`src/rtl/led_pattern_seq.sv`:
```
// LED pattern sequencer: steps a WIDTH-bit LED bank through one of four
// patterns, one step per programmable prescaler tick.
module led_pattern_seq #(
    parameter int WIDTH = 8,
    parameter int DIV_W = 24
) (
    input  logic             clk,
    input  logic             rst_n,
    input  logic             en,
    input  logic [1:0]       mode,
    input  logic [DIV_W-1:0] div,
    output logic [WIDTH-1:0] led,
    output logic             step_pulse,
    output logic             frame_done
);

    localparam int H  = (WIDTH + 1) / 2;
    localparam int SW = $clog2(2 * WIDTH);

    logic [DIV_W-1:0] r_cnt;
    logic [SW-1:0]    r_step;
    logic [1:0]       r_mode;
    logic [WIDTH-1:0] r_led;
    logic             r_step_pulse;
    logic             r_frame_done;

    logic             w_tick;
    logic             w_switch;
    logic [1:0]       w_sel_mode;
    logic [SW-1:0]    w_sel_step;
    logic [SW-1:0]    w_next_step;
    logic [WIDTH-1:0] w_pat;
    logic             w_is_last;

    function automatic logic [WIDTH-1:0] f_pattern(input logic [1:0] m, input int k);
        logic [WIDTH-1:0] p;
        int               j;
        p = '0;
        j = 0;
        case (m)
            2'd0: begin
                j = (k < H) ? k : (2 * H - 2 - k);
                if (k <= 2 * H - 2) begin
                    for (int i = 0; i < WIDTH; i++)
                        if (i == j || i == WIDTH - 1 - j) p[i] = 1'b1;
                end
            end
            2'd1: begin
                for (int i = 0; i < WIDTH; i++)
                    if (i == k) p[i] = 1'b1;
            end
            2'd2: begin
                j = (k < WIDTH) ? k : (2 * WIDTH - 2 - k);
                for (int i = 0; i < WIDTH; i++)
                    if (i == j) p[i] = 1'b1;
            end
            default: begin
                if (k == 0) p = '1;
            end
        endcase
        return p;
    endfunction

    function automatic int f_last(input logic [1:0] m);
        case (m)
            2'd0:    return 2 * H - 1;
            2'd1:    return WIDTH - 1;
            2'd2:    return 2 * WIDTH - 3;
            default: return 1;
        endcase
    endfunction

    // A mode change restarts the frame: the tick outputs step 0 of the new
    // pattern, so r_step always holds the index of the next step to show.
    always_comb begin
        w_tick      = (r_cnt >= div);
        w_switch    = (mode != r_mode);
        w_sel_mode  = w_switch ? mode : r_mode;
        w_sel_step  = w_switch ? '0 : r_step;
        w_pat       = f_pattern(w_sel_mode, int'(w_sel_step));
        w_is_last   = (int'(w_sel_step) == f_last(w_sel_mode));
        w_next_step = w_is_last ? '0 : (w_sel_step + SW'(1));
    end

    always_ff @(posedge clk or negedge rst_n) begin
        if (!rst_n) begin
            r_cnt        <= '0;
            r_step       <= '0;
            r_mode       <= 2'd0;
            r_led        <= '0;
            r_step_pulse <= 1'b0;
            r_frame_done <= 1'b0;
        end else if (!en) begin
            r_cnt        <= '0;
            r_step       <= '0;
            r_led        <= '0;
            r_step_pulse <= 1'b0;
            r_frame_done <= 1'b0;
        end else if (w_tick) begin
            r_cnt        <= '0;
            r_mode       <= w_sel_mode;
            r_step       <= w_next_step;
            r_led        <= w_pat;
            r_step_pulse <= 1'b1;
            r_frame_done <= w_is_last;
        end else begin
            r_cnt        <= r_cnt + 1'b1;
            r_step_pulse <= 1'b0;
            r_frame_done <= 1'b0;
        end
    end

    assign led        = r_led;
    assign step_pulse = r_step_pulse;
    assign frame_done = r_frame_done;

endmodule

```
`config.mk`:
```
export PLATFORM = ihp-sg13g2
export DESIGN_NAME = led_pattern_seq
export DESIGN_NICKNAME = d
export VERILOG_FILES = /design/src/rtl/led_pattern_seq.sv
export SDC_FILE = /design/constraint.sdc
export NUM_CORES = 1
export LEC_CHECK = 0
export BUFFER_PORTS_ARGS = -buffer_cell sg13g2_buf_2
export CAP_MARGIN = 20
export CORE_MARGIN = 20
export CORE_UTILIZATION = 38
export CTS_BUF_LIST = sg13g2_buf_8
export CTS_CLUSTER_SIZE = 7
export DETAILED_ROUTE_END_ITERATION = 10
export SLEW_MARGIN = 20
export SYNTH_ARGS = -nofsm -noshare
export SYNTH_HDL_FRONTEND = slang
export SYNTH_SLANG_ARGS = --single-unit
```
`constraint.sdc`:
```
create_clock -name clk -period 1.45 [get_ports clk]
set_input_delay 0.2175 -clock clk [delete_from_list [all_inputs] [get_ports clk]]
set_output_delay 0.2175 -clock clk [all_outputs]
set_load 0.01 [all_outputs]
```
`ihp-sg13g2_excerpts/config.mk`:
```
# Excerpt of ihp-sg13g2/config.mk
# The design's config.mk overrides what is set with ?=.
export DONT_USE_CELLS += \
sg13g2_lgcp_1 \
sg13g2_sighold \
sg13g2_slgcp_1 \
sg13g2_dfrbp_2
export IO_PLACER_V ?= Metal2
export IO_PLACER_H ?= Metal3
export CORE_MARGIN ?= 17.5
export PLACE_DENSITY ?= 0.65
export MIN_ROUTING_LAYER    ?= Metal2
export MAX_ROUTING_LAYER    ?= Metal5
```
`ihp-sg13g2_excerpts/tech.lef`:
```
# Excerpt of ihp-sg13g2/lef/sg13g2_tech.lef
LAYER Metal1
  TYPE ROUTING ;
  DIRECTION HORIZONTAL ;
  PITCH 0.42 ;
  WIDTH 0.16 ;
END Metal1
LAYER Metal2
  TYPE ROUTING ;
  DIRECTION VERTICAL ;
  PITCH 0.48 ;
  WIDTH 0.20 ;
END Metal2
LAYER Metal3
  TYPE ROUTING ;
  DIRECTION HORIZONTAL ;
  PITCH 0.42 ;
  WIDTH 0.20 ;
END Metal3
LAYER Metal4
  TYPE ROUTING ;
  DIRECTION VERTICAL ;
  PITCH 0.48 ;
  WIDTH 0.20 ;
END Metal4
LAYER Metal5
  TYPE ROUTING ;
  DIRECTION HORIZONTAL ;
  PITCH 0.42 ;
  WIDTH 0.20 ;
END Metal5
# Excerpt of ihp-sg13g2/lef/sg13g2_stdcell.lef
SITE CoreSite
  CLASS CORE ;
  SIZE 0.48 BY 3.78 ;
END CoreSite
```
`ihp-sg13g2_excerpts/setRC.tcl`:
```
# Excerpt of ihp-sg13g2/setRC.tcl
# kohm/um and pF/um, for estimates until the routed wires are extracted.
set_layer_rc -layer Metal2 -resistance 2.53519E-03 -capacitance 1.69121E-04
set_layer_rc -layer Metal3 -resistance 1.54329E-03 -capacitance 1.82832E-04
set_layer_rc -layer Metal4 -resistance 6.31424E-04 -capacitance 1.66454E-04
set_layer_rc -layer Metal5 -resistance 6.84051E-04 -capacitance 8.57431E-05
set_wire_rc -signal -resistance 2.07259E-03 -capacitance 1.73072E-04
set_wire_rc -clock -resistance 2.48603E-03 -capacitance 1.44812E-04
```
`ihp-sg13g2_excerpts/cells.lib`:
```
/* Excerpt of the cell library that the flow read, with its values unchanged. Cells: for some kinds
   of gate, the type with the most instances after synthesis of the first run. It also covers part
   of the worst setup path after synthesis of the first run. Delay tables are given for some arcs of
   that path, cut to the rows and columns near its slews and loads. Of an arc's conditions, only
   those that set its delay on the path are kept. Further tables are examples, with their first few
   index points only. Other cells, attributes and tables are omitted. */
/* ihp-sg13g2/lib/sg13g2_stdcell_typ_1p20V_25C.lib */
library (sg13g2_stdcell_typ_1p20V_25C) {
  delay_model : table_lookup;
  capacitive_load_unit (1,pf);
  leakage_power_unit : "1pW";
  time_unit : "1ns";
  voltage_unit : "1V";
  input_threshold_pct_fall : 50;
  input_threshold_pct_rise : 50;
  nom_temperature : 25;
  nom_voltage : 1.2;
  output_threshold_pct_fall : 50;
  output_threshold_pct_rise : 50;
  slew_lower_threshold_pct_fall : 20;
  slew_lower_threshold_pct_rise : 20;
  slew_upper_threshold_pct_fall : 80;
  slew_upper_threshold_pct_rise : 80;
  operating_conditions (sg13g2_stdcell_typ_1p20V_25C) {
    process : 1;
    temperature : 25;
    voltage : 1.2;
  }
  power_lut_template (POWER_7x7ds1) {
    variable_1 : input_transition_time;
    variable_2 : total_output_net_capacitance;
  }
  lu_table_template (TIMING_DELAY_7x7ds1) {
    variable_1 : input_net_transition;
    variable_2 : total_output_net_capacitance;
  }
  power_lut_template (passive_POWER_7x1ds1) {
    variable_1 : input_transition_time;
  }
  cell (sg13g2_and4_1) {
    area : 14.5152;
    pin (X) {
      direction : "output";
      function : "(A*B*C*D)";
      max_capacitance : 0.3;
      timing () {
        related_pin : "D";
        timing_sense : positive_unate;
        timing_type : combinational;
        cell_rise (TIMING_DELAY_7x7ds1) {
          index_1 ("0.0186, 0.0966, 0.174");
          index_2 ("0.001, 0.0234");
          values ( \
            "0.139669, 0.222515", \
            "0.167619, 0.250848", \
            "0.188147, 0.272422" \
          );
        }
      }
    }
    pin (A) {
      direction : "input";
      capacitance : 0.00236977;
    }
    pin (B) {
      direction : "input";
      capacitance : 0.00249579;
    }
    pin (C) {
      direction : "input";
      capacitance : 0.00249119;
    }
    pin (D) {
      direction : "input";
      capacitance : 0.00249915;
    }
  }
  cell (sg13g2_dfrbpq_1) {
    area : 48.9888;
    cell_leakage_power : 510.516;
    pin (Q) {
      direction : "output";
      function : "IQ";
      max_capacitance : 0.3;
      timing () {
        related_pin : "CLK";
        timing_sense : non_unate;
        timing_type : rising_edge;
        cell_rise (TIMING_DELAY_7x7ds1) {
          index_1 ("0.0186, 0.0966");
          index_2 ("0.001, 0.0234");
          values ( \
            "0.156312, 0.221556", \
            "0.193883, 0.259702" \
          );
        }
      }
    }
    pin (CLK) {
      direction : "input";
      capacitance : 0.00276968;
      internal_power () {
        rise_power (passive_POWER_7x1ds1) {
          index_1 ("0.0186, 0.0966, 0.174");
          values ( \
            "0.0110468, 0.0106605, 0.0106869" \
          );
        }
      }
    }
    pin (D) {
      direction : "input";
      capacitance : 0.00141962;
    }
    pin (RESET_B) {
      direction : "input";
      capacitance : 0.00508666;
    }
    ff (IQ,IQN) {
      clear : "RESET_B'";
      clocked_on : "CLK";
      next_state : "D";
    }
  }
  cell (sg13g2_nand2_1) {
    area : 7.2576;
    cell_leakage_power : 81.2456;
    pin (Y) {
      direction : "output";
      function : "!(A*B)";
      max_capacitance : 0.3;
    }
    pin (A) {
      direction : "input";
      capacitance : 0.00288593;
    }
    pin (B) {
      direction : "input";
      capacitance : 0.00297812;
    }
  }
  cell (sg13g2_nand3_1) {
    area : 9.072;
    pin (Y) {
      direction : "output";
      function : "!(A*B*C)";
      max_capacitance : 0.3;
      timing () {
        related_pin : "C";
        timing_sense : negative_unate;
        timing_type : combinational;
        cell_fall (TIMING_DELAY_7x7ds1) {
          index_1 ("0.174, 0.3294, 0.6408");
          index_2 ("0.001, 0.0234");
          values ( \
            "0.099889, 0.250183", \
            "0.123249, 0.295429", \
            "0.153729, 0.37037" \
          );
        }
      }
    }
    pin (A) {
      direction : "input";
      capacitance : 0.00287977;
    }
    pin (B) {
      direction : "input";
      capacitance : 0.00300949;
    }
    pin (C) {
      direction : "input";
      capacitance : 0.00297917;
    }
  }
  cell (sg13g2_nor2_1) {
    area : 7.2576;
    cell_leakage_power : 82.9235;
    pin (Y) {
      direction : "output";
      function : "!(A+B)";
      max_capacitance : 0.3;
      internal_power () {
        related_pin : "B";
        rise_power (POWER_7x7ds1) {
          index_1 ("0.0186, 0.0966, 0.174");
          index_2 ("0.001, 0.0234, 0.039");
          values ( \
            "0.00214703, 0.00254861, 0.00255102", \
            "0.00206685, 0.00230515, 0.00233929", \
            "0.00221496, 0.00228389, 0.00230219" \
          );
        }
      }
    }
    pin (A) {
      direction : "input";
      capacitance : 0.00304068;
    }
    pin (B) {
      direction : "input";
      capacitance : 0.00291906;
    }
  }
  cell (sg13g2_nor2_2) {
    area : 10.8864;
    pin (Y) {
      direction : "output";
      function : "!(A+B)";
      max_capacitance : 0.3;
      timing () {
        related_pin : "B";
        timing_sense : negative_unate;
        timing_type : combinational;
        cell_rise (TIMING_DELAY_7x7ds1) {
          index_1 ("0.0186, 0.0966");
          index_2 ("0.001, 0.0234");
          values ( \
            "0.0310609, 0.0993172", \
            "0.0515849, 0.133242" \
          );
        }
      }
    }
    pin (A) {
      direction : "input";
      capacitance : 0.00580332;
    }
    pin (B) {
      direction : "input";
      capacitance : 0.00560432;
    }
  }
  cell (sg13g2_nor3_2) {
    area : 16.3296;
    pin (Y) {
      direction : "output";
      function : "!(A+B+C)";
      max_capacitance : 0.6;
      timing () {
        related_pin : "C";
        timing_sense : negative_unate;
        timing_type : combinational;
        cell_rise (TIMING_DELAY_7x7ds1) {
          index_1 ("0.0966, 0.174, 0.3294, 0.6408");
          index_2 ("0.001, 0.0468");
          values ( \
            "0.0695274, 0.282839", \
            "0.0837911, 0.313448", \
            "0.103388, 0.372808", \
            "0.131708, 0.469908" \
          );
        }
      }
    }
    pin (A) {
      direction : "input";
      capacitance : 0.00575969;
    }
    pin (B) {
      direction : "input";
      capacitance : 0.0057518;
    }
    pin (C) {
      direction : "input";
      capacitance : 0.00557185;
    }
  }
  cell (sg13g2_nor4_2) {
    area : 21.7728;
    pin (Y) {
      direction : "output";
      function : "!(A+B+C+D)";
      max_capacitance : 0.6;
      timing () {
        related_pin : "C";
        timing_sense : negative_unate;
        timing_type : combinational;
        cell_rise (TIMING_DELAY_7x7ds1) {
          index_1 ("0.0966, 0.174");
          index_2 ("0.001, 0.0468, 0.078");
          values ( \
            "0.115165, 0.392629, 0.577629", \
            "0.13108, 0.416917, 0.602156" \
          );
        }
      }
    }
    pin (A) {
      direction : "input";
      capacitance : 0.00575888;
    }
    pin (B) {
      direction : "input";
      capacitance : 0.00571716;
    }
    pin (C) {
      direction : "input";
      capacitance : 0.00567206;
    }
    pin (D) {
      direction : "input";
      capacitance : 0.00553397;
    }
  }
  cell (sg13g2_o21ai_1) {
    area : 9.072;
    cell_leakage_power : 126.64;
    pin (Y) {
      direction : "output";
      function : "!((A1+A2)*B1)";
      max_capacitance : 0.3;
    }
    pin (A1) {
      direction : "input";
      capacitance : 0.00337155;
    }
    pin (A2) {
      direction : "input";
      capacitance : 0.0033406;
    }
    pin (B1) {
      direction : "input";
      capacitance : 0.00320963;
    }
  }
  cell (sg13g2_xor2_1) {
    area : 14.5152;
    pin (X) {
      direction : "output";
      function : "(A^B)";
      max_capacitance : 0.3;
      timing () {
        related_pin : "B";
        timing_sense : positive_unate;
        timing_type : combinational;
        when : "!A";
        cell_fall (TIMING_DELAY_7x7ds1) {
          index_1 ("0.0186, 0.0966");
          index_2 ("0.001, 0.0234, 0.039");
          values ( \
            "0.0809645, 0.141876, 0.177067", \
            "0.112178, 0.174534, 0.210026" \
          );
        }
      }
    }
    pin (A) {
      direction : "input";
      capacitance : 0.00574527;
    }
    pin (B) {
      direction : "input";
      capacitance : 0.00513561;
    }
  }
}
```
The excerpt's cells in the synthesized netlist of the first run.
Instances and area: nor2_1 (count 47, area of all instances 341.1 um^2); dfrbpq_1 (count 40, area of all instances 1959.6 um^2); o21ai_1 (count 27, area of all instances 244.9 um^2); nand2_1 (count 26, area of all instances 188.7 um^2); xor2_1 (count 16, area of all instances 232.2 um^2); nand3_1 (count 10, area of all instances 90.7 um^2); and4_1 (count 4, area of all instances 58.1 um^2); nor4_2 (count 1, area of all instances 21.8 um^2); nor3_2 (count 1, area of all instances 16.3 um^2); nor2_2 (count 1, area of all instances 10.9 um^2); other types (19) (count 157, area of all instances 1549.2 um^2); all cells (count 330, area of all instances 4713.5 um^2).

Cell delays on the worst setup path before layout of the first run. OpenSTA, ideal clock, no wires.

Path kind: reg-to-reg. Launch clock arrival: 0.0000 ns.

Arcs: dfrbpq_1 (timing arc CLK->Q, transitions rise->rise, input transition 0.0000 ns, fanout 6, load capacitance 0.0204 pF, arc delay 0.2038 ns); nand4_1 (timing arc D->Y, transitions rise->fall, input transition 0.0918 ns, fanout 3, load capacitance 0.0133 pF, arc delay 0.2067 ns); nor3_2 (timing arc C->Y, transitions fall->rise, input transition 0.1811 ns, fanout 4, load capacitance 0.0139 pF, arc delay 0.1497 ns); and4_1 (timing arc D->X, transitions rise->rise, input transition 0.1424 ns, fanout 3, load capacitance 0.0108 pF, arc delay 0.2165 ns); nand3_1 (timing arc B->Y, transitions rise->fall, input transition 0.0692 ns, fanout 4, load capacitance 0.0166 pF, arc delay 0.1684 ns); nor4_2 (timing arc C->Y, transitions fall->rise, input transition 0.1603 ns, fanout 4, load capacitance 0.0144 pF, arc delay 0.2116 ns); nand3_1 (timing arc C->Y, transitions rise->fall, input transition 0.1915 ns, fanout 1, load capacitance 0.0050 pF, arc delay 0.1302 ns); xor2_1 (timing arc B->X, transitions fall->fall, input transition 0.0797 ns, fanout 1, load capacitance 0.0055 pF, arc delay 0.1178 ns); nor2_2 (timing arc B->Y, transitions fall->rise, input transition 0.0622 ns, fanout 1, load capacitance 0.0014 pF, arc delay 0.0439 ns).

Arrival time: 1.4486 ns. Required time: 1.3298 ns. Slack: -0.1188 ns.

==> results of run 1 <==
timing repair:
action | CTS | global route
pin swaps | 10 | 15
gates resized for setup | 11 | 15
setup endpoints to repair | 39 | 40
cloned | 0 | 0
setup buffers | 1 | 2
final timing paths:
check / cells after the start / start / slack, ns / end
worst max-delay path: 10 / r_cnt[2] / -0.14 / r_cnt[22]
worst min-delay path: 2 / en / 0.26 / led[5]
worst max register to register: 10 / r_cnt[2] / -0.14 / r_cnt[22]
worst min register to register: 2 / led[3] / 0.30 / led[3]
max in group asynchronous: 3 / rst_n / 0.79 / led[0]
min in group asynchronous: 1 / rst_n / 0.30 / r_cnt[4]
worst max-delay path, stage by stage (launching register included):
cell and delay [ns]:
dfrbpq_2 0.20, nand4_1 0.11, buf_2 0.11, nor3_2 0.08, and4_1 0.18, nand3_1 0.14
buf_1 0.11, nor4_2 0.22, nand3_1 0.15, xor2_1 0.13, nor2_2 0.05
kinds of logic (layout without fill, tap and decap cells):
| logic type | after synthesis | after routing | synth area share |
|---|---|---|---|
| and+or+nand+nor | 164 | 164 | 0.305 |
| AOI/OAI and AO/OA | 54 | 54 | 0.117 |
| DFF | 40 | 40 | 0.416 |
| buffers and inverters | 35 | 155 | 0.0454 |
| xor gates and xnor gates | 34 | 34 | 0.105 |
| muxes | 3 | 3 | 0.0115 |
where the power goes:
group          internal (W)  switching (W)
registers           0.00151     0.00000639
clock network      0.000470       0.000309
logic             0.0000831      0.0000998
total               0.00206       0.000415
registers in the layout (all words and copies together) (netlist names):
register	cells
r_cnt	24
led	8
r_step	4
r_mode	2
frame_done	1
step_pulse	1
cells in the final DEF, fill, tap and decap left out, types with 11 or more instances in the layout:
| cell type | instances |
|---|---|
| buf_1 | 63 |
| buf_2 | 48 |
| buf_8 | 11 |
| dfrbpq_1 | 36 |
| inv_1 | 29 |
| nand2_1 | 25 |
| nand2b_1 | 17 |
| nor2_1 | 35 |
| nor2_2 | 13 |
| nor2b_1 | 20 |
| o21ai_1 | 27 |
| xnor2_1 | 18 |
| xor2_1 | 16 |
routing by layer:
metal | vias up | part of all wire | track usage
Metal1 | 1376 | - | -
Metal2 | 1109 | 0.57 | 0.152
Metal3 | 29 | 0.42 | 0.0866
Metal4 | 0 | 0.0081 | 0
Metal5 | - | 0 | 0
per-stage QoR:
stage               utilization  std cells  worst slack [ns]  total power [W]
floorplan                     -        330           -0.0379          0.00161
global placement          0.474        431            -0.163          0.00170
detailed placement        0.474        431            -0.225          0.00170
CTS                       0.500        448           -0.0695          0.00249
global route              0.505        450            -0.282          0.00256
finish                    0.505        450            -0.141          0.00248
cell type report:
class | count | area, um^2
clock buffer | 9 | 212
sequential | 40 | 1970
multi-input combinational | 255 | 2600
fill | 719 | 5800
inverter | 23 | 127
timing repair buffer | 116 | 983
clock inverter | 7 | 38.1
==> run metrics, run 1 <==
WP data required 1.50 ns; Max Cap Viol 0; Initial Util 0.402; Post-Syn Instances 330; layout cell share with drive strength beyond 1 0.191; Clock Sinks 40; Reg clk slew, reported paths 0.03 ns; drt initial violations 138; crit path kind reg -> reg; htree depth 3; wl on Metal2 5390 um; worst slew pin tran 0.227 ns; static leakage 387 nW; max_slew headroom 0.910; Seq/Total Area, Yosys 0.416; post-synth top area share 0.416; # Taps 0; nets@finish 474; total gr overflow 0; Worst setup SP type flip-flop; hold-fix buffers at CTS 0; DPL Wire Length 7570 um; row count 28; first-pass GRT wire length 15,500 um; crit end category flip-flop; Worst Hold Class in -> reg; CP Data Arrival Time 1.65 ns; DR pass1 iterations 4; final setup fails 38; top-count cell post-synth nor2_1; Fin. Hold Viols 0; number of global-route vias before repair 2,581; top cells by area, synth dfrbpq_1 42%, nor2_1 7.2%, xnor2_1 5.5%, o21ai_1 5.2%, xor2_1 4.9%; antenna violations before repair 0; Syn-to-layout area delta 25.8%; Post-DP Area 0.00556 mm^2; setup TNS -2.03 ns; post-synth cell types 29; Synth area leader dfrbpq_1; Skew-Pair Late Insertion Delay 0.17 ns; routability congestion estimate from global placement 0.506; PnR worst setup slack -0.141 ns; outcome finished with violations; final WL 9400 um; CP Max Fanout 4; I/O pin total 39; CTS tree done; Metal3 routed wirelength 3940 um; Antenna Cells 0; Max rail drop VDD 0.00741 V; DRC violations left 0; Pins Over Slew Limit 0; ANT nets after route 0; Mean Syn Cell Area 14.3 um^2; flops & latches, synth 40; hold slack 0.265 ns; most instantiated cells after synthesis 47 x nor2_1, 40 x dfrbpq_1, 27 x o21ai_1; root buffer cell buf_8; WL/cell 20.9 um; number of port buffers 38; clock skew 0.00271 ns; Die W 151 um; Pwr Density 418 mW/mm^2; Metal4 wire len 76 um; DR vias 2,514; Die Height 151 um; Post-Syn Area 0.00471 mm^2; Die ar. 0.0229 mm^2; Max Freq 0.628 GHz; YS warnings 1; period utilisation layout 1.10; syn nets 359; CTS Buffer Depth 2; Period minus WS final 1.59 ns; post-route cell area 0.00593 mm^2; vias per cell 5.59; RSZ-0062 raised after global routing yes; top_reg_cell synth dfrbpq_1; GRT Overall Usage 0.0576; failing checks negative setup slack; max-fanout violation count 0; number of clock buffers inserted by TritonCTS 9; largest net degree at the start of global routing 9; Core ar. 0.0117 mm^2
Note: power is estimated with default switching activity, not from simulation.
==> run 2: changes to the inputs <==
--- a/config.mk
+++ b/config.mk
@@ -5,6 +5,7 @@
 export SDC_FILE = /design/constraint.sdc
 export NUM_CORES = 1
 export LEC_CHECK = 0
+export ABC_AREA = 1
 export BUFFER_PORTS_ARGS = -buffer_cell sg13g2_buf_2
 export CAP_MARGIN = 20
 export CORE_MARGIN = 20
==> run metrics, run 2 <==
outcome finished with violations (unchanged); failing checks negative setup slack (unchanged); Seq/Total Area, Yosys 0.446 (was 0.416); root buffer cell buf_8 (unchanged); antenna violations before repair 0 (unchanged); Post-Syn Instances 345 (was 330); PnR worst setup slack -0.199 ns (was -0.141 ns); Period minus WS final 1.65 ns (was 1.59 ns); placed cells 446 (was 431); CTS tree done (unchanged); worst slew pin tran 0.226 ns (was 0.227 ns); top-count cell post-synth nand2_1 (was nor2_1); max_slew headroom 0.910 (about the same); crit end category flip-flop (unchanged); ANT nets after route 0 (unchanged); top_reg_cell synth dfrbpq_1 (unchanged); Core ar. 0.0109 mm^2 (was 0.0117 mm^2); Max Cap Viol 0 (unchanged); CP top delay family simple AND/OR/NAND/NOR gates (unchanged); number of port buffers 38 (unchanged); htree depth 3 (unchanged); Largest Register r_cnt (unchanged); RSZ-0062 raised after global routing yes (unchanged); WP data required 1.50 ns (about the same); clock skew 0.00691 ns (was 0.00271 ns); Max Freq 0.606 GHz (was 0.628 GHz); period utilisation layout 1.14 (was 1.10); post-route cell area 0.00611 mm^2 (was 0.00593 mm^2); DRC violations left 0 (unchanged); first-pass GRT wire length 14,900 um (was 15,500 um); Fin. Hold Viols 0 (unchanged); Skew-Pair Late Insertion Delay 0.18 ns (was 0.17 ns); row count 27 (was 28); routability congestion estimate from global placement 0.486 (was 0.506); Post-Syn Area 0.00439 mm^2 (was 0.00471 mm^2); R2R setup slack -0.20 ns (was -0.14 ns); Internal Pwr Total 0.00207 W (was 0.00206 W); YS warnings 1 (unchanged); CP Cell Sequence nand2_2 -> nor3_2 -> nand4_1 -> nor3_2 -> nand4_1 -> buf_2 -> nor3_2 -> nand4_1 -> buf_2 -> nor3_2 -> nand4_1 -> a21oi_1 (was nand4_1 -> buf_2 -> nor3_2 -> and4_1 -> nand3_1 -> buf_1 -> nor4_2 -> nand3_1 -> xor2_1 -> nor2_2); Slowest-stage cell, CP dfrbpq_2 (was nor4_2); Worst Hold Class in -> async (was in -> reg); Post-DP Area 0.00526 mm^2 (was 0.00556 mm^2); Net Sw Power 0.000416 W (was 0.000415 W); crit path kind reg -> reg (unchanged); Critical Path Max Stage Delay 0.19 ns (was 0.22 ns); DR pass1 iterations 4 (unchanged); Mean Syn Cell Area 12.7 um^2 (was 14.3 um^2); drt initial violations 119 (was 138); buffers and inverters on the worst path 2 (unchanged); combinational fraction of design power 0.080 (was 0.074); Pins Over Slew Limit 0 (unchanged); CTS Buffer Depth 2 (unchanged); Worst setup SP type flip-flop (unchanged); static leakage 336 nW (was 387 nW); Synth area leader dfrbpq_1 (unchanged); most common cell after layout, fill and taps aside inv_1 (was buf_1); max FFs per register 24 (unchanged); largest net degree at the start of global routing 9 (unchanged); Clk pwr share 0.313 (was 0.315); DPL Wire Length 6900 um (was 7570 um); Pwr Density 407 mW/mm^2 (was 418 mW/mm^2); non-filler cells, final 473 (was 450); vias per cell 5.33 (was 5.59); Die Height 148 um (was 151 um); Initial Util 0.402 (about the same); syn nets 374 (was 359); Die W 148 um (was 151 um); layout cell share with drive strength beyond 1 0.294 (was 0.191); CP Data Arrival Time 1.70 ns (was 1.65 ns); I/O pin total 39 (unchanged); final WL 9120 um (was 9400 um); sw frac 0.167 (was 0.168); Antenna Cells 0 (unchanged); number of global-route vias before repair 2,658 (was 2,581); most frequent cells in the layout 63 x inv_1, 60 x buf_1, 53 x nor2_1 (was 63 x buf_1, 48 x buf_2, 36 x dfrbpq_1); WL/cell 19.3 um (was 20.9 um); nets@finish 497 (was 474); total gr overflow 0 (unchanged); Syn-to-layout area delta 39.2% (was 25.8%); Clock Sinks 40 (unchanged); Reg power frac 0.607 (was 0.612); post-synth cell types 20 (was 29); max-fanout violation count 0 (unchanged); # Taps 0 (unchanged); Max rail drop VDD 0.00633 V (was 0.00741 V); flops & latches, synth 40 (unchanged); Reg clk slew, reported paths 0.03 ns (about the same); top cells by area, synth dfrbpq_1 45%, nand2_1 11%, nor2_1 9.3%, inv_1 7.8%, nor3_1 4.3% (was dfrbpq_1 42%, nor2_1 7.2%, xnor2_1 5.5%, o21ai_1 5.2%, xor2_1 4.9%); post-synth top area share 0.446 (was 0.416); DR vias 2,519 (was 2,514); final setup fails 39 (was 38); most instantiated cells after synthesis 69 x nand2_1, 63 x inv_1, 56 x nor2_1 (was 47 x nor2_1, 40 x dfrbpq_1, 27 x o21ai_1); CP Max Fanout 3 (was 4); number of clock buffers inserted by TritonCTS 9 (unchanged); Die ar. 0.0218 mm^2 (was 0.0229 mm^2); GRT Overall Usage 0.0593 (was 0.0576)
==> run 2: changes by cell type in the layout (fill, tap and decap cells not counted), sizes merged, moves of 10 or more <==
cell,previous run,this run
xnor2,18,4
inv,30,70
nor3,12,25
nand2,26,71
nor2b,21,2
xor2,16,0
o21ai,27,17
nor2,48,58
==> run 2: area by class of cell <==
class | count | area [um^2]
Clock buffer | 9 | 212
Clock inverter | 7 | 38.1
Fill cell | 623 | 4810
Inverter | 63 | 363
Multi-Input combinational cell | 239 | 2350
Sequential cell | 40 | 1960
Timing Repair Buffer | 115 | 1190
==> run 2: metrics by stage <==
| step | hold slack, ns | util | setup WS [ns] | TNS, ns | power (W) |
|---|---|---|---|---|---|
| final | 0.250 | 0.560 | -0.199 | -4.73 | 0.00249 |
| after global routing | 0.236 | 0.560 | -0.369 | -10.83 | 0.00257 |
| after CTS | 0.243 | 0.543 | -0.180 | -5.61 | 0.00250 |
| after detailed placement | 0.281 | 0.482 | -0.298 | -8.96 | 0.00167 |
| after global placement | 0.283 | 0.482 | -0.264 | -8.31 | 0.00167 |
| after floorplan | 0.254 | - | -0.234 | -1.06 | 0.00159 |
==> run 2: power groups by stage <==
stage | sequential [W] | combinational (W) | clock (W)
after global routing | 0.00151 | 0.000219 | 0.000836
after floorplan | 0.00153 | 0.0000677 | 0
after detailed placement | 0.00152 | 0.000149 | 0
final | 0.00151 | 0.000198 | 0.000779
after CTS | 0.00151 | 0.000187 | 0.000798
after global placement | 0.00152 | 0.000145 | 0
==> run 2: logic make-up (layout without fill, tap and decap cells) <==
family                 Yosys count  after routing  share of synthesized area
AO/OA/AOI/OAI                   49             49                      0.111
XOR/XNOR                         4              4                     0.0132
buffers and inverters           66            194                     0.0830
flip-flops                      40             40                      0.446
AND/OR/NAND/NOR                186            186                      0.347
==> run 2: timing repair <==
| item | CTS | global route |
|---|---|---|
| setup endpoints to repair | 40 | 40 |
| hold buffers | 0 | 0 |
| endpoints found under the hold margin | 0 | 0 |
| pin swaps | 3 | 11 |
| gates resized for setup | 56 | 33 |
| gates cloned | 0 | 0 |
| setup buffers | 7 | 5 |
==> run 2: per-layer routing <==
| metal | routed length, um | vias up | track usage |
|---|---|---|---|
| Metal2 | 5310 | 1104 | 0.150 |
| Metal1 | - | 1393 | - |
| Metal5 | 0 | - | 0 |
| Metal3 | 3730 | 22 | 0.0942 |
| Metal4 | 85 | 0 | 0 |
==> run 2: final timing paths <==
kind | startpoint | to | cells after the start
worst max-delay path | r_cnt[0] | r_cnt[23] | 12
worst min-delay path | rst_n | led[3] | 1
worst max register to register | r_cnt[0] | r_cnt[23] | 12
worst min register to register | led[4] | led[4] | 2
max in group asynchronous | rst_n | r_cnt[14] | 3
min in group clk | led[4] | led[4] | 2
==> run 3: changes to the inputs <==
--- a/config.mk
+++ b/config.mk
@@ -6,14 +6,15 @@
 export NUM_CORES = 1
 export LEC_CHECK = 0
 export ABC_AREA = 1
-export BUFFER_PORTS_ARGS = -buffer_cell sg13g2_buf_2
+export BUFFER_PORTS_ARGS = -buffer_cell sg13g2_buf_4
 export CAP_MARGIN = 20
 export CORE_MARGIN = 20
 export CORE_UTILIZATION = 38
 export CTS_BUF_LIST = sg13g2_buf_8
 export CTS_CLUSTER_SIZE = 7
 export DETAILED_ROUTE_END_ITERATION = 10
-export SLEW_MARGIN = 20
+export SLEW_MARGIN = 25
 export SYNTH_ARGS = -nofsm -noshare
 export SYNTH_HDL_FRONTEND = slang
 export SYNTH_SLANG_ARGS = --single-unit
+export TNS_END_PERCENT = 30
==> run metrics, run 3 (synthesized netlist as in run 2, its figures left out) <==
FF+latch area 0.00196 mm^2 (unchanged); worst slew pin tran 0.245 ns (was 0.226 ns); CP Cell Sequence nand2_2 -> nor3_2 -> nand4_1 -> nor3_2 -> nand4_1 -> buf_2 -> nor3_2 -> nand4_1 -> buf_2 -> nor2_2 -> nand2_2 -> nor2_2 -> xnor2_1 -> nor2_1 (was nand2_2 -> nor3_2 -> nand4_1 -> nor3_2 -> nand4_1 -> buf_2 -> nor3_2 -> nand4_1 -> buf_2 -> nor3_2 -> nand4_1 -> a21oi_1); crit end category flip-flop (unchanged); number of clock buffers inserted by TritonCTS 9 (unchanged); Die W 148 um (unchanged); Reg-to-Reg End r_cnt[21] (was r_cnt[23]); Core ar. 0.0109 mm^2 (unchanged); Max Freq 0.615 GHz (was 0.606 GHz); Reg clk slew, reported paths 0.03 ns (about the same); row count 27 (unchanged); Worst Hold Class in -> async (unchanged); Initial Util 0.402 (unchanged); max-fanout violation count 0 (unchanged); DRC violations left 0 (unchanged); Max rail drop VDD 0.00315 V (was 0.00633 V); FILL cells 639 (was 623); failing checks negative setup slack (unchanged); WP data required 1.51 ns (was 1.50 ns); Skew-Pair Late Insertion Delay 0.17 ns (was 0.18 ns); CP Max Fanout 3 (unchanged); area occupied by multi-input gates 0.00226 mm^2 (was 0.00235 mm^2); clock skew 0.00469 ns (was 0.00691 ns); most frequent cells in the layout 66 x inv_1, 65 x buf_1, 54 x nor2_1 (was 63 x inv_1, 60 x buf_1, 53 x nor2_1); PnR worst setup slack -0.177 ns (was -0.199 ns); routability congestion estimate from global placement 0.479 (was 0.486); outcome finished with violations (unchanged); DR vias 2,511 (was 2,519); Clock Sinks 40 (unchanged); CTS tree done (unchanged); PnR Total Power 0.00248 W (was 0.00249 W); Max Cap Viol 0 (unchanged); layout cell share with drive strength beyond 1 0.241 (was 0.294); max FFs per register 24 (unchanged); Period minus WS final 1.63 ns (was 1.65 ns); Fin. Hold Viols 0 (unchanged); CP Data Arrival Time 1.68 ns (was 1.70 ns); max_slew headroom 0.902 (was 0.910); drt initial violations 111 (was 119); I/O pin total 39 (unchanged); static leakage 329 nW (was 336 nW); hold-fix buffers at CTS 0 (unchanged); Antenna Cells 0 (unchanged); DR pass1 iterations 4 (unchanged); FF-to-FF path depth 14 (was 12); ANT nets after route 0 (unchanged); final setup fails 38 (was 39); Util after Layout 0.562 (was 0.560); nets@finish 502 (was 497); crit path kind reg -> reg (unchanged); r2r startpoint r_cnt[0] (unchanged); CTS Buffer Depth 2 (unchanged); Pwr Density 405 mW/mm^2 (was 407 mW/mm^2); number of port buffers 38 (unchanged); Pins Over Slew Limit 0 (unchanged); most common cell after layout, fill and taps aside inv_1 (unchanged); htree depth 3 (unchanged); Slowest-stage cell, CP dfrbpq_2 (unchanged); vias per cell 5.25 (was 5.33); WL/cell 19.1 um (was 19.3 um); total gr overflow 0 (unchanged); root buffer cell buf_8 (unchanged); GRT Overall Usage 0.0578 (was 0.0593); RSZ-0062 raised after global routing yes (unchanged); R2R setup slack -0.18 ns (was -0.20 ns); Syn-to-layout area delta 39.7% (was 39.2%); Die Height 148 um (unchanged); number of global-route vias before repair 2,511 (was 2,658); DPL Wire Length 6870 um (was 6900 um); Largest Register r_cnt (unchanged); Die ar. 0.0218 mm^2 (unchanged); Critical Path Max Stage Delay 0.19 ns (about the same); antenna violations before repair 0 (unchanged); final WL 9120 um (about the same); # Taps 0 (unchanged); Worst setup SP type flip-flop (unchanged); largest net degree at the start of global routing 9 (unchanged); period utilisation layout 1.12 (was 1.14); first-pass GRT wire length 14,500 um (was 14,900 um)
==> run 3: cell count changes in the layout (fill, tap and decap cells not counted), moves of 5 or more <==
cell	before	now
nand2_1	34	50
buf_4	1	38
buf_2	43	9
buf_1	60	65
nand2_2	37	21
==> run 3: critical path, delay by kind of cell, from the launching register on <==
family                 cells  cell delay, ns
flip-flops                 1            0.19
AND/OR/NAND/NOR           11            1.00
XOR/XNOR                   1            0.11
buffers and inverters      2            0.23
==> run 3: where the power goes <==
part,switching [W],internal (W)
combinational,0.0000938,0.0000974
clock,0.000312,0.000470
sequential,0.00000458,0.00151
==> run 3: final cells by class <==
class,instances,share of cell area
multi-input combinational,239,0.368
clock inverter,7,0.00621
clock buffer,9,0.0346
inverter,63,0.0570
sequential,40,0.320
timing repair buffer,120,0.214
==> run 3: through the flow <==
step / std cells / setup TNS [ns] / hold WS (ns) / setup WS (ns) / instance area, um^2
finish: 478 / -4.60 / 0.251 / -0.177 / 6140
global route: 478 / -9.82 / 0.237 / -0.357 / 6140
CTS: 467 / -4.52 / 0.240 / -0.157 / 5900
detailed placement: 448 / -8.87 / 0.288 / -0.309 / 5470
global placement: 448 / -8.91 / 0.284 / -0.293 / 5470
floorplan: 345 / -1.10 / 0.254 / -0.234 / 4400
==> run 3: layer usage <==
layer | vias up | global-route usage | routed length [um] | share of wire
Metal5 | - | 0 | 0 | 0
Metal4 | 0 | 0 | 155 | 0.017
Metal2 | 1075 | 0.153 | 5410 | 0.59
Metal1 | 1405 | - | - | -
Metal3 | 31 | 0.0861 | 3560 | 0.39
==> run 3: how the worst max path moves through the flow <==
stage | from | cells past startpoint | endpoint | slack, ns
after global placement | r_cnt[0] | 22 | r_cnt[10] | -0.29
after detailed placement | r_cnt[0] | 22 | r_cnt[2] | -0.31
after floorplan | r_cnt[0] | 12 | r_cnt[21] | -0.23
after CTS | r_cnt[0] | 12 | r_cnt[23] | -0.16
final | r_cnt[0] | 14 | r_cnt[21] | -0.18
after global routing | r_cnt[0] | 14 | r_cnt[21] | -0.36
==> run 3: what timing repair did <==
action,CTS,global route
pin swaps,3,11
setup endpoints to repair,40,40
setup buffers,4,11
hold endpoints to repair,0,0
resized for setup,31,26
